===== config.mk =====
export PLATFORM = asap7
export DESIGN_NAME = comparator_nbit_seq
export DESIGN_NICKNAME = d
export VERILOG_FILES = /design/src/rtl/comparator_nbit_seq.sv
export SDC_FILE = /design/constraint.sdc
export NUM_CORES = 1
export LEC_CHECK = 0
export BUFFER_PORTS_ARGS = -buffer_cell BUFx2_ASAP7_75t_R
export CAP_MARGIN = 15
export CORE_MARGIN = 1
export CORE_UTILIZATION = 60
export CORNER = TC
export CTS_BUF_LIST = BUFx8_ASAP7_75t_R BUFx16f_ASAP7_75t_R
export DETAILED_ROUTE_END_ITERATION = 10
export GPL_ROUTABILITY_DRIVEN = 1
export PLACE_DENSITY_LB_ADDON = 0.1
export SLEW_MARGIN = 40
export SYNTH_ARGS = -nofsm -noshare
export SYNTH_HDL_FRONTEND = slang
export SYNTH_SLANG_ARGS = --single-unit

===== constraint.sdc =====
# times in ps, capacitances in fF
create_clock -name clk -period 410 [get_ports clk]
set_clock_uncertainty 10 [all_clocks]
set_input_delay 0 -clock clk [delete_from_list [all_inputs] [get_ports clk]]
set_output_delay 0 -clock clk [all_outputs]
set_load 3 [all_outputs]

===== src/rtl/comparator_nbit_seq.sv =====
// Multi-cycle WIDTH-bit magnitude comparator, CHUNK bits per clock MSB-first with early exit.
// Latency 1..WIDTH/CHUNK cycles after the accepting edge; start is ignored while busy.
module comparator_nbit_seq #(
   parameter int WIDTH = 16,
   parameter int CHUNK = 4
) (
   input  logic             clk,
   input  logic             rst,
   input  logic             start,
   input  logic [WIDTH-1:0] a,
   input  logic [WIDTH-1:0] b,
   input  logic             signed_mode,
   output logic             busy,
   output logic             done,
   output logic             gt,
   output logic             eq,
   output logic             lt
);

   localparam int NCHUNK = WIDTH / CHUNK;
   localparam int IW     = (NCHUNK > 1) ? $clog2(NCHUNK) : 1;

   typedef enum logic {IDLE, CMP} state_t;

   state_t           state_q, state_d;
   logic [WIDTH-1:0] a_q, a_d, b_q, b_d;
   logic [IW-1:0]    idx_q, idx_d;
   logic             done_q, done_d;
   logic             gt_q, gt_d, eq_q, eq_d, lt_q, lt_d;
   logic [CHUNK-1:0] ca, cb;

   // Operands shift left as chunks match, so the active chunk is always the top one.
   assign ca = a_q[WIDTH-1 -: CHUNK];
   assign cb = b_q[WIDTH-1 -: CHUNK];

   always_comb begin
      state_d = state_q;
      a_d     = a_q;
      b_d     = b_q;
      idx_d   = idx_q;
      done_d  = 1'b0;
      gt_d    = gt_q;
      eq_d    = eq_q;
      lt_d    = lt_q;
      case (state_q)
         IDLE: begin
            if (start) begin
               // Offset-binary mapping turns a signed compare into an unsigned one.
               a_d            = a;
               b_d            = b;
               a_d[WIDTH-1]   = a[WIDTH-1] ^ signed_mode;
               b_d[WIDTH-1]   = b[WIDTH-1] ^ signed_mode;
               idx_d          = IW'(NCHUNK - 1);
               state_d        = CMP;
            end
         end
         CMP: begin
            if (ca != cb) begin
               gt_d    = (ca > cb);
               lt_d    = (ca < cb);
               eq_d    = 1'b0;
               done_d  = 1'b1;
               state_d = IDLE;
            end else if (idx_q == '0) begin
               gt_d    = 1'b0;
               lt_d    = 1'b0;
               eq_d    = 1'b1;
               done_d  = 1'b1;
               state_d = IDLE;
            end else begin
               idx_d = idx_q - IW'(1);
               a_d   = a_q << CHUNK;
               b_d   = b_q << CHUNK;
            end
         end
         default: state_d = IDLE;
      endcase
   end

   always_ff @(posedge clk or posedge rst) begin
      if (rst) begin
         state_q <= IDLE;
         a_q     <= '0;
         b_q     <= '0;
         idx_q   <= '0;
         done_q  <= 1'b0;
         gt_q    <= 1'b0;
         eq_q    <= 1'b0;
         lt_q    <= 1'b0;
      end else begin
         state_q <= state_d;
         a_q     <= a_d;
         b_q     <= b_d;
         idx_q   <= idx_d;
         done_q  <= done_d;
         gt_q    <= gt_d;
         eq_q    <= eq_d;
         lt_q    <= lt_d;
      end
   end

   assign busy = (state_q == CMP);
   assign done = done_q;
   assign gt   = gt_q;
   assign eq   = eq_q;
   assign lt   = lt_q;

endmodule


==> out/qor.csv, run 1 <==
stage;metric;value;unit
run_status;status;finished with violations;
run_status;violations;negative hold slack;
layout;seq_area;14.8;sq um
global_routing;grt.total_usage;0.0924;
sta;slew_viol_final;0;
floorplan;die_area;82.8;sq um
sta;setup_ws;61.4;ps
critical_path;path_class;flop to flop;
sta;final-setup-viol-count;0;
floorplan;start_util;0.638;
routing;drt_iter0_drc;40;
layout;syn2layout_area_growth;31.5;%
routing;drc_errors;0;
synthesis;async_reset_ff_frac;1.00;
sta;final.setup.tns;0;ps
clock_network;numCtsBuffers;5;
sta;rsz0062_at_grt;no;
floorplan;die_h;9.10;um
critical_path;r2r-start;a_q[15];
sta;fmax;2870;MHz
clock_network;ctsHtreeMaxLevel;2;
clock_network;cts.clk_slew.worst_paths;15;ps
global_routing;grt_pass1_wl;948;um
routing;wl_m3;277;um
floorplan;die_x;9.10;um
clock_network;clock_latency;47;ps
power_and_ir_drop;leakage;26.0;nW
placement;dp_slack;75.1;ps
routing;dr.pass1.iters;3;
min_path;hp-class;primary input to asynchronous set/reset pin;
synthesis;syn_area_per_cell;0.145;sq um
global_routing;grt_max_degree;41;
layout;num-fill-cells;216;
routing;wl;560;um
sta;hold_violations;5;
power_and_ir_drop;intPower;0.396;mW
clock_network;cts_tree;built;
sta;holdWs;-5.09;ps
routing;vias;2261;
layout;final_nets;368;
floorplan;io_pins;41;
layout;num_antenna_cells;0;
critical_path;path_max_fanout;40;
placement;dp_hpwl;357;um
sta;worst_pin_slew;124;ps
power_and_ir_drop;p_per_area;15300;mW/mm^2
clock_network;clock_path_buffers;2;
clock_network;cts.sinks;39;
power_and_ir_drop;combPwrFrac;0.483;
synthesis;synth.top_cell.area_share;0.489;
flow_run;maxCapViolCount;0;
clock_network;cts-root-buf;BUFx8;
synthesis;ys_top_cells_by_area;DFFASRHQNx1, OA21x2, AO21x1;
power_and_ir_drop;peakVddDrop;3.47;mV
clock_network;cts_resized;0;
critical_path;crit_required;443;ps
power_and_ir_drop;pwr-share-clk;0.128;
global_routing;grt_pass1_vias;2200;
power_and_ir_drop;sw_frac_of_total;0.349;
power_and_ir_drop;switchingPower;0.212;mW
routing;wl_m4;56;um
routing;ant_nets;0;
critical_path;endpoint_kind;flop;
routing;highest_layer;M5;
power_and_ir_drop;pwr-share-seq;0.389;
sta;min_period;349;ps
placement;portBuffers;40;
routing;avgViaCountPerCell;5.93;
critical_path;start_kind;flop;
synthesis;yosys_register_bits;39;
floorplan;core_area;47.4;sq um
placement;place.gp.congestion;0.517;
sta;maxSlewHeadroom;0.613;
global_routing;overflow;0;
synthesis;ys_seq_area_frac;0.489;
floorplan;rows;25;
layout;multi_input_area;13.1;sq um
routing;wl_m2;200;um
synthesis;yosys_warnings;1;
synthesis;yosysTopAreaCell;DFFASRHQNx1;
routing;post_drt_wl_per_cell;1.47;um
synthesis;synth_cell_type_count;25;
synthesis;ys.flop_type;DFFASRHQNx1;
synthesis;syn_area;30.2;sq um
layout;drive_gt1_frac;0.444;
sta;period_share;0.850;
critical_path;crit_start;a_q[15];
critical_path;worst_ep_arrival_time;381;ps
synthesis;netlist_instances;208;
==> cell type report <==
cell class              count  area share
tie cells                  39      0.0429
repair buffers             91       0.170
flip-flops and latches     39       0.372
multi-input cells         135       0.330
clock buffers               5      0.0220
clock inverters             1     0.00110
inverters                  21      0.0246
well taps                  50      0.0367
==> worst paths after layout <==
path                           to  slack, ps  depth (start not counted)
setup / recovery           b_q[2]         61                          6
hold / removal             b_q[3]         -5                          4
setup reg to reg           b_q[2]         61                          6
hold reg to reg                lt         62                          2
max in group asynchronous  a_q[8]        361                          4
min in group clk           b_q[4]       0.04                          4
==> metal layers <==
metal / vias up / track usage
M3: 132 / 0.187
M5: 0 / 0.0317
M7: - / 0
M4: 25 / 0.0375
M2: 1212 / 0.197
M1: 892 / -
M6: 0 / 0
==> worst max-delay path, cell delays in order (launching register included) <==
cell         delay (ps)
DFFASRHQNx1          78
XOR2x2               37
OR5x1                53
AO21x2               49
BUFx6f               44
AO32x1               43
BUFx2                20
==> layout by cell type, fill, tap and decap left out, types with 8 or more instances in the layout <==
cell / instances
OA21x2: 28
TIEHIx1: 39
AO21x1: 27
DFFASRHQNx1: 39
NOR2x1: 14
BUFx2: 86
AO32x1: 8
INVx1: 21
AND2x2: 9
NAND2x1: 27
==> flip-flops by register name, indices dropped and copies added (netlist names) <==
signal  count
b_q        16
eq          1
busy        1
a_q        16
gt          1
idx_q       2
lt          1
done        1
==> Yosys cell counts, types with 2 or more instances <==
master and count:
XOR2x2 5, AND2x2 9, AND3x1 3, OA21x2 28, NOR2x1 14, NAND2x1 27
AO21x1 28, DFFASRHQNx1 39, BUFx2 6, BUFx3 2, BUFx6f 3, INVx1 20
OR2x2 5, AO32x1 8
==> cells by family after synthesis <==
group | after synthesis | synth area share
adders and majority gates | 1 | 0.00434
AOI/OAI and AO/OA | 67 | 0.219
DFF | 39 | 0.489
other | 1 | 0.00145
xor gates and xnor gates | 6 | 0.0318
and+or+nand+nor | 61 | 0.178
buffers and inverters | 33 | 0.0757
==> repair_timing <==
action                                 in CTS  in global routing
hold buffers                               44                  2
endpoints found under the hold margin      66                  2
setup buffers                               0                  0
==> power by group through the flow <==
stage	logic, mW	clock network [mW]	registers (mW)
finish	0.294	0.0777	0.236
detailed placement	0.274	0	0.238
floorplan	0.260	0	0.232
global route	0.308	0.0805	0.239
global placement	0.271	0	0.238
CTS	0.292	0.0772	0.236
==> stage by stage <==
| step | cell area, sq um | instances | utilization | hold WS, ps | power, mW |
|---|---|---|---|---|---|
| after floorplan | 31.9 | 246 | - | 0.930 | 0.492 |
| after global placement | 35.5 | 329 | 0.748 | 17.6 | 0.508 |
| after detailed placement | 35.5 | 329 | 0.748 | 17.8 | 0.512 |
| after CTS | 39.6 | 379 | 0.835 | 0.115 | 0.605 |
| after global routing | 39.7 | 381 | 0.838 | 0.310 | 0.628 |
| final | 39.7 | 381 | 0.838 | -5.09 | 0.608 |
No activity file was read; power rests on OpenSTA's default activity.
==> run 2: changes to the inputs <==
- CORE_UTILIZATION: 60 -> 56
- clock period: 410 -> 400 ps (I/O delays scaled with it)
==> out/qor.csv, run 2 (synthesis gave the netlist of run 1 again) <==
stage;metric;value;unit
routing;post_drt_wl_per_cell;1.44;um
power_and_ir_drop;switchingPower;0.221;mW
critical_path;r2r_setup_slack;60;ps
floorplan;die_x;9.35;um
global_routing;grt_pass1_wl;933;um
floorplan;start_util;0.591;
critical_path;worstSetupEndpoint;a_q[0];
layout;drive_gt1_frac;0.466;
critical_path;r2r-start;a_q[15];
placement;portBuffers;40;
run_status;status;finished, final reports clean;
power_and_ir_drop;combPwrFrac;0.471;
global_routing;overflow;0;
routing;drt_iter0_drc;47;
routing;wl_m4;55;um
power_and_ir_drop;sw_frac_of_total;0.343;
layout;syn2layout_area_growth;35.4;%
sta;final.setup.tns;0;ps
layout;most-common-layout-cells;BUFx2, DFFASRHQNx1, TIEHIx1, OA21x2;
clock_network;cts-root-buf;BUFx8;
flow_run;maxCapViolCount;0;
critical_path;crit_required;433;ps
min_path;hold_path_startpoint;b[11];
power_and_ir_drop;leakage;27.3;nW
placement;place.gp.congestion;0.544;
layout;num_antenna_cells;0;
routing;drc_errors;0;
floorplan;die_h;9.35;um
routing;wl_m3;278;um
critical_path;endpoint_kind;flop;
routing;vias;2318;
layout;largestRegisters;a_q x16, b_q x16, idx_q x2;
floorplan;core_area;51.2;sq um
global_routing;grt.total_usage;0.0845;
routing;wl_m2;204;um
routing;dr.pass1.iters;3;
global_routing;grt_pass1_vias;2128;
placement;dp_hpwl;341;um
critical_path;path_class;flop to flop;
routing;highest_layer;M5;
global_routing;grt_max_degree;54;
power_and_ir_drop;p_per_area;15800;mW/mm^2
power_and_ir_drop;intPower;0.424;mW
layout;final_nets;378;
sta;hold_violations;0;
floorplan;die_area;87.3;sq um
critical_path;path_max_fanout;53;
routing;ant_nets;0;
clock_network;clock_latency;48;ps
sta;holdWs;0.844;ps
sta;maxSlewHeadroom;0.628;
clock_network;cts_tree;built;
critical_path;worstRegToRegCells;6;
clock_network;postCtsSetupBuffers;0;
floorplan;rows;26;
min_path;hp-class;primary input to flop;
floorplan;io_pins;41;
layout;num-fill-cells;257;
routing;avgViaCountPerCell;5.87;
sta;rsz0062_at_grt;no;
sta;period_share;0.849;
power_and_ir_drop;pwr-share-seq;0.373;
sta;min_period;340;ps
clock_network;clock_path_buffers;2;
sta;final-setup-viol-count;0;
layout;layout_commonest_cell;BUFx2;
clock_network;ctsHtreeMaxLevel;2;
routing;wl;568;um
sta;fmax;2950;MHz
clock_network;cts.sinks;39;
critical_path;crit_start;a_q[15];
sta;slew_viol_final;0;
power_and_ir_drop;pwr-share-clk;0.156;
critical_path;start_kind;flop;
critical_path;worstReg2RegEnd;a_q[0];
clock_network;cts.clk_slew.worst_paths;16;ps
sta;worst_pin_slew;119;ps
clock_network;numCtsBuffers;5;
power_and_ir_drop;peakVddDrop;3.38;mV
clock_network;cts_resized;0;
critical_path;worst_ep_arrival_time;373;ps
-- run 2: changes by cell type in the layout (fill, tap and decap cells not counted) --
| cell | previous run | this run |
|---|---|---|
| INVx1 | 21 | 20 |
| INVx4 | 0 | 1 |
| BUFx8 | 5 | 7 |
| BUFx2 | 86 | 96 |
-- run 2: layer usage --
layer / vias to the layer above / track usage
M1: 914 / -
M2: 1237 / 0.180
M3: 140 / 0.161
M4: 27 / 0.0384
M5: 0 / 0.0372
M6: 0 / 0
M7: - / 0
-- run 2: power groups by stage --
stage	clock network (mW)	registers (mW)	logic, mW
after floorplan	0	0.237	0.267
after global placement	0	0.242	0.280
after detailed placement	0	0.243	0.282
after CTS	0.102	0.240	0.301
after global routing	0.106	0.244	0.317
final	0.101	0.240	0.304
-- run 2: per-stage QoR --
step	utilization	area, sq um	instances	power [mW]	setup slack [ps]
3_3_place_gp	0.694	35.5	331	0.522	87.1
6_report	0.799	40.9	395	0.646	60.4
2_1_floorplan	-	31.9	246	0.504	106
5_1_grt	0.799	40.9	395	0.667	57.5
4_1_cts	0.798	40.8	394	0.644	76.9
3_5_place_dp	0.694	35.5	331	0.525	86.0
-- run 2: area by class of cell --
cell class                 count  area, sq um  share of cell area
clock buffer                   7         1.22              0.0299
clock inverter                 1       0.0875             0.00214
inverter                      21        0.977              0.0239
multi-input combinational    135         13.1               0.321
sequential                    39         14.8               0.361
tap                           52         1.52              0.0371
tie                           39         1.71              0.0417
timing repair buffer         101         7.49               0.183
-- run 2: how the worst min path moves through the flow --
stage,cells past startpoint,slack (ps),to
4_1_cts,4,0.05,b_q[11]
3_3_place_gp,2,18,a_q[0]
5_1_grt,4,0.5,a_q[12]
6_report,4,0.8,b_q[11]
3_5_place_dp,2,18,a_q[0]
2_1_floorplan,1,0.9,a_q[0]
-- run 2: worst max-delay path: stages, from the launching register on --
cell         delay, ps
DFFASRHQNx1         79
XOR2x2              37
OR5x1               53
AO21x2              29
BUFx6f              31
AO32x1              52
BUFx2               20
-- run 2: timing repair --
action                                  in CTS  in global routing
hold endpoints to repair                    69                  1
endpoints found under the setup margin       0                  0
hold buffers                                55                  1
==> run 3: changes to the inputs <==
- ABC_AREA: unset -> 1
- CORE_UTILIZATION: 56 -> 59
- clock period: 400 -> 340 ps (I/O delays scaled with it)
==> out/qor.csv, run 3 <==
stage;metric;value;unit
power_and_ir_drop;p_per_area;20800;mW/mm^2
layout;layout_commonest_cell;BUFx2;
sta;fmax;3420;MHz
synthesis;yosys_register_bits;39;
sta;worst_pin_slew;135;ps
critical_path;r2r-start;b_q[15];
sta;rsz0062_at_grt;no;
critical_path;path_class;flop to flop;
layout;syn2layout_area_growth;22.0;%
placement;portBuffers;40;
critical_path;cpPeakStageDelay;78;ps
min_path;hp-class;primary input to asynchronous set/reset pin;
sta;hold_violations;4;
critical_path;crit_buf_inv;1;
floorplan;core_area;70.5;sq um
critical_path;endpoint_kind;flop;
sta;final.setup.tns;0;ps
synthesis;ys_seq_area_frac;0.350;
global_routing;grt_max_degree;40;
critical_path;worst_ep_arrival_time;311;ps
routing;vias;2622;
floorplan;rows;31;
floorplan;die_h;10.5;um
synthesis;ys_top_cells_by_area;DFFASRHQNx1, NAND3x2, OAI21x1;
sta;slew_viol_final;0;
synthesis;ys.flop_type;DFFASRHQNx1;
clock_network;cts-root-buf;BUFx8;
sta;holdWs;-1.13;ps
synthesis;netlist_instances;272;
run_status;status;finished with violations;
critical_path;critPathTopFamily;flip-flops;
clock_network;ctsHtreeMaxLevel;2;
synthesis;synth.top_cell.area_share;0.350;
placement;place.gp.congestion;0.535;
routing;avgViaCountPerCell;5.80;
global_routing;grt_pass1_wl;1.22;mm
clock_network;cts.sinks;39;
global_routing;overflow;0;
layout;largestRegisters;a_q x16, b_q x16, idx_q x2;
clock_network;cts_resized;0;
clock_network;cts_tree;built;
critical_path;path_max_fanout;10;
sta;period_share;0.859;
layout;drive_gt1_frac;0.392;
critical_path;start_kind;flop;
critical_path;crit_required;359;ps
routing;ant_nets;0;
synthesis;yosysTopAreaCell;DFFASRHQNx1;
clock_network;clock_latency;48;ps
routing;drc_errors;0;
layout;final_nets;425;
routing;wl;697;um
run_status;violations;negative hold slack;
layout;num_antenna_cells;0;
synthesis;yosys_warnings;1;
sta;min_period;292;ps
power_and_ir_drop;leakage;32.9;nW
clock_network;cts.clk_slew.worst_paths;16;ps
sta;final-setup-viol-count;0;
critical_path;slowest_stage;DFFASRHQNx1;
floorplan;die_area;109;sq um
layout;final_util;0.730;
sta;maxSlewHeadroom;0.577;
global_routing;grt.total_usage;0.0864;
power_and_ir_drop;peakVddDrop;7.88;mV
synthesis;syn_area;42.2;sq um
routing;dr.pass1.iters;2;
clock_network;numCtsBuffers;5;
critical_path;crit_chain;XOR2x2 > NOR2x2 > NAND2x1 > AOI21x1 > BUFx3 > NAND2x1 > AOI21x1;
synthesis;yosys-top-cells-count;DFFASRHQNx1, INVx1, OAI21x1;
synthesis;syn_area_per_cell;0.155;sq um
floorplan;start_util;0.599;
flow_run;maxCapViolCount;0;
synthesis;async_reset_ff_frac;1.00;
routing;drt_iter0_drc;42;
layout;most-common-layout-cells;BUFx2, INVx1, DFFASRHQNx1, TIEHIx1, OAI21x1;
synthesis;synth_cell_type_count;29;
critical_path;crit_start;b_q[15];
floorplan;io_pins;41;
routing;post_drt_wl_per_cell;1.54;um
placement;dp_hpwl;496;um
clock_network;clock_path_buffers;2;
floorplan;die_x;10.5;um
global_routing;grt_pass1_vias;2657;
## run 3: cell types whose count changed after synthesis, sizes merged, moves of 7 or more
cell and change:
OAI21 +33, OA21 -27, NAND3 +24, INV +20, NOR2 +17, AND2 -9, AO32 -8, OR3 +7
## run 3: final timing paths
kind / endpoint / slack, ps / depth (start not counted)
worst max-delay path: idx_q[0] / 48 / 7
worst min-delay path: a_q[1] / -1 / 4
worst max register to register: idx_q[0] / 48 / 7
worst min register to register: gt / 46 / 1
max in group asynchronous: a_q[8] / 287 / 4
min in group clk: b_q[0] / 3 / 4
## run 3: cell families after synthesis
family          Yosys count  share of synthesized area
compound gates           65                      0.163
xor+xnor                 11                     0.0432
fa+ha+maj                 2                    0.00622
buf+inv                  58                     0.0995
flops                    39                      0.350
other cells               1                    0.00104
simple gates             96                      0.337
## run 3: area by class of cell
| class | count | area, sq um |
|---|---|---|
| Inverter | 41 | 1.92 |
| Sequential cell | 39 | 14.8 |
| Multi-Input combinational cell | 174 | 23.2 |
| Tap cell | 62 | 1.81 |
| Tie cell | 39 | 1.71 |
| Timing Repair Buffer | 89 | 6.81 |
| Clock inverter | 1 | 0.0437 |
| Fill cell | 376 | 19.0 |
| Clock buffer | 7 | 1.22 |
## run 3: timing repair
item,CTS,global route
hold buffers,39,0
hold endpoints to repair,69,0
setup buffers,0,0
## run 3: worst reg2reg max path: cells and delay by family (launching register included)
family	cells	stage delay, ps
and+or+nand+nor	3	56
buffers and inverters	1	55
xor gates and xnor gates	1	42
DFF	1	78
AOI/OAI and AO/OA	2	33
## run 3: metal layers
metal | vias up | GRT usage | wire, um
M4 | 34 | 0.0257 | 47
M3 | 110 | 0.185 | 377
M1 | 1027 | - | -
M6 | 0 | 0 | 0
M2 | 1451 | 0.181 | 244
M7 | - | 0 | 0
M5 | 0 | 0.0291 | 27
## run 3: through the flow
stage / cell area (sq um) / std cells / power (mW) / setup slack, ps / hold slack (ps)
global placement: 47.4 / 405 / 0.948 / 49.2 / 23.6
finish: 51.5 / 452 / 1.07 / 48.0 / -1.13
detailed placement: 47.4 / 405 / 0.956 / 43.9 / 23.9
CTS: 51.5 / 452 / 1.08 / 47.7 / 1.10
floorplan: 43.9 / 310 / 0.932 / 74.8 / 5.49
global route: 51.5 / 452 / 1.12 / 39.0 / 3.08
## run 3: report_power, final
| group | internal, mW | total [mW] | switching [mW] |
|---|---|---|---|
| clock | 0.0702 | 0.116 | 0.0462 |
| combinational | 0.257 | 0.680 | 0.423 |
| sequential | 0.216 | 0.276 | 0.0601 |
| total | 0.543 | 1.07 | 0.530 |
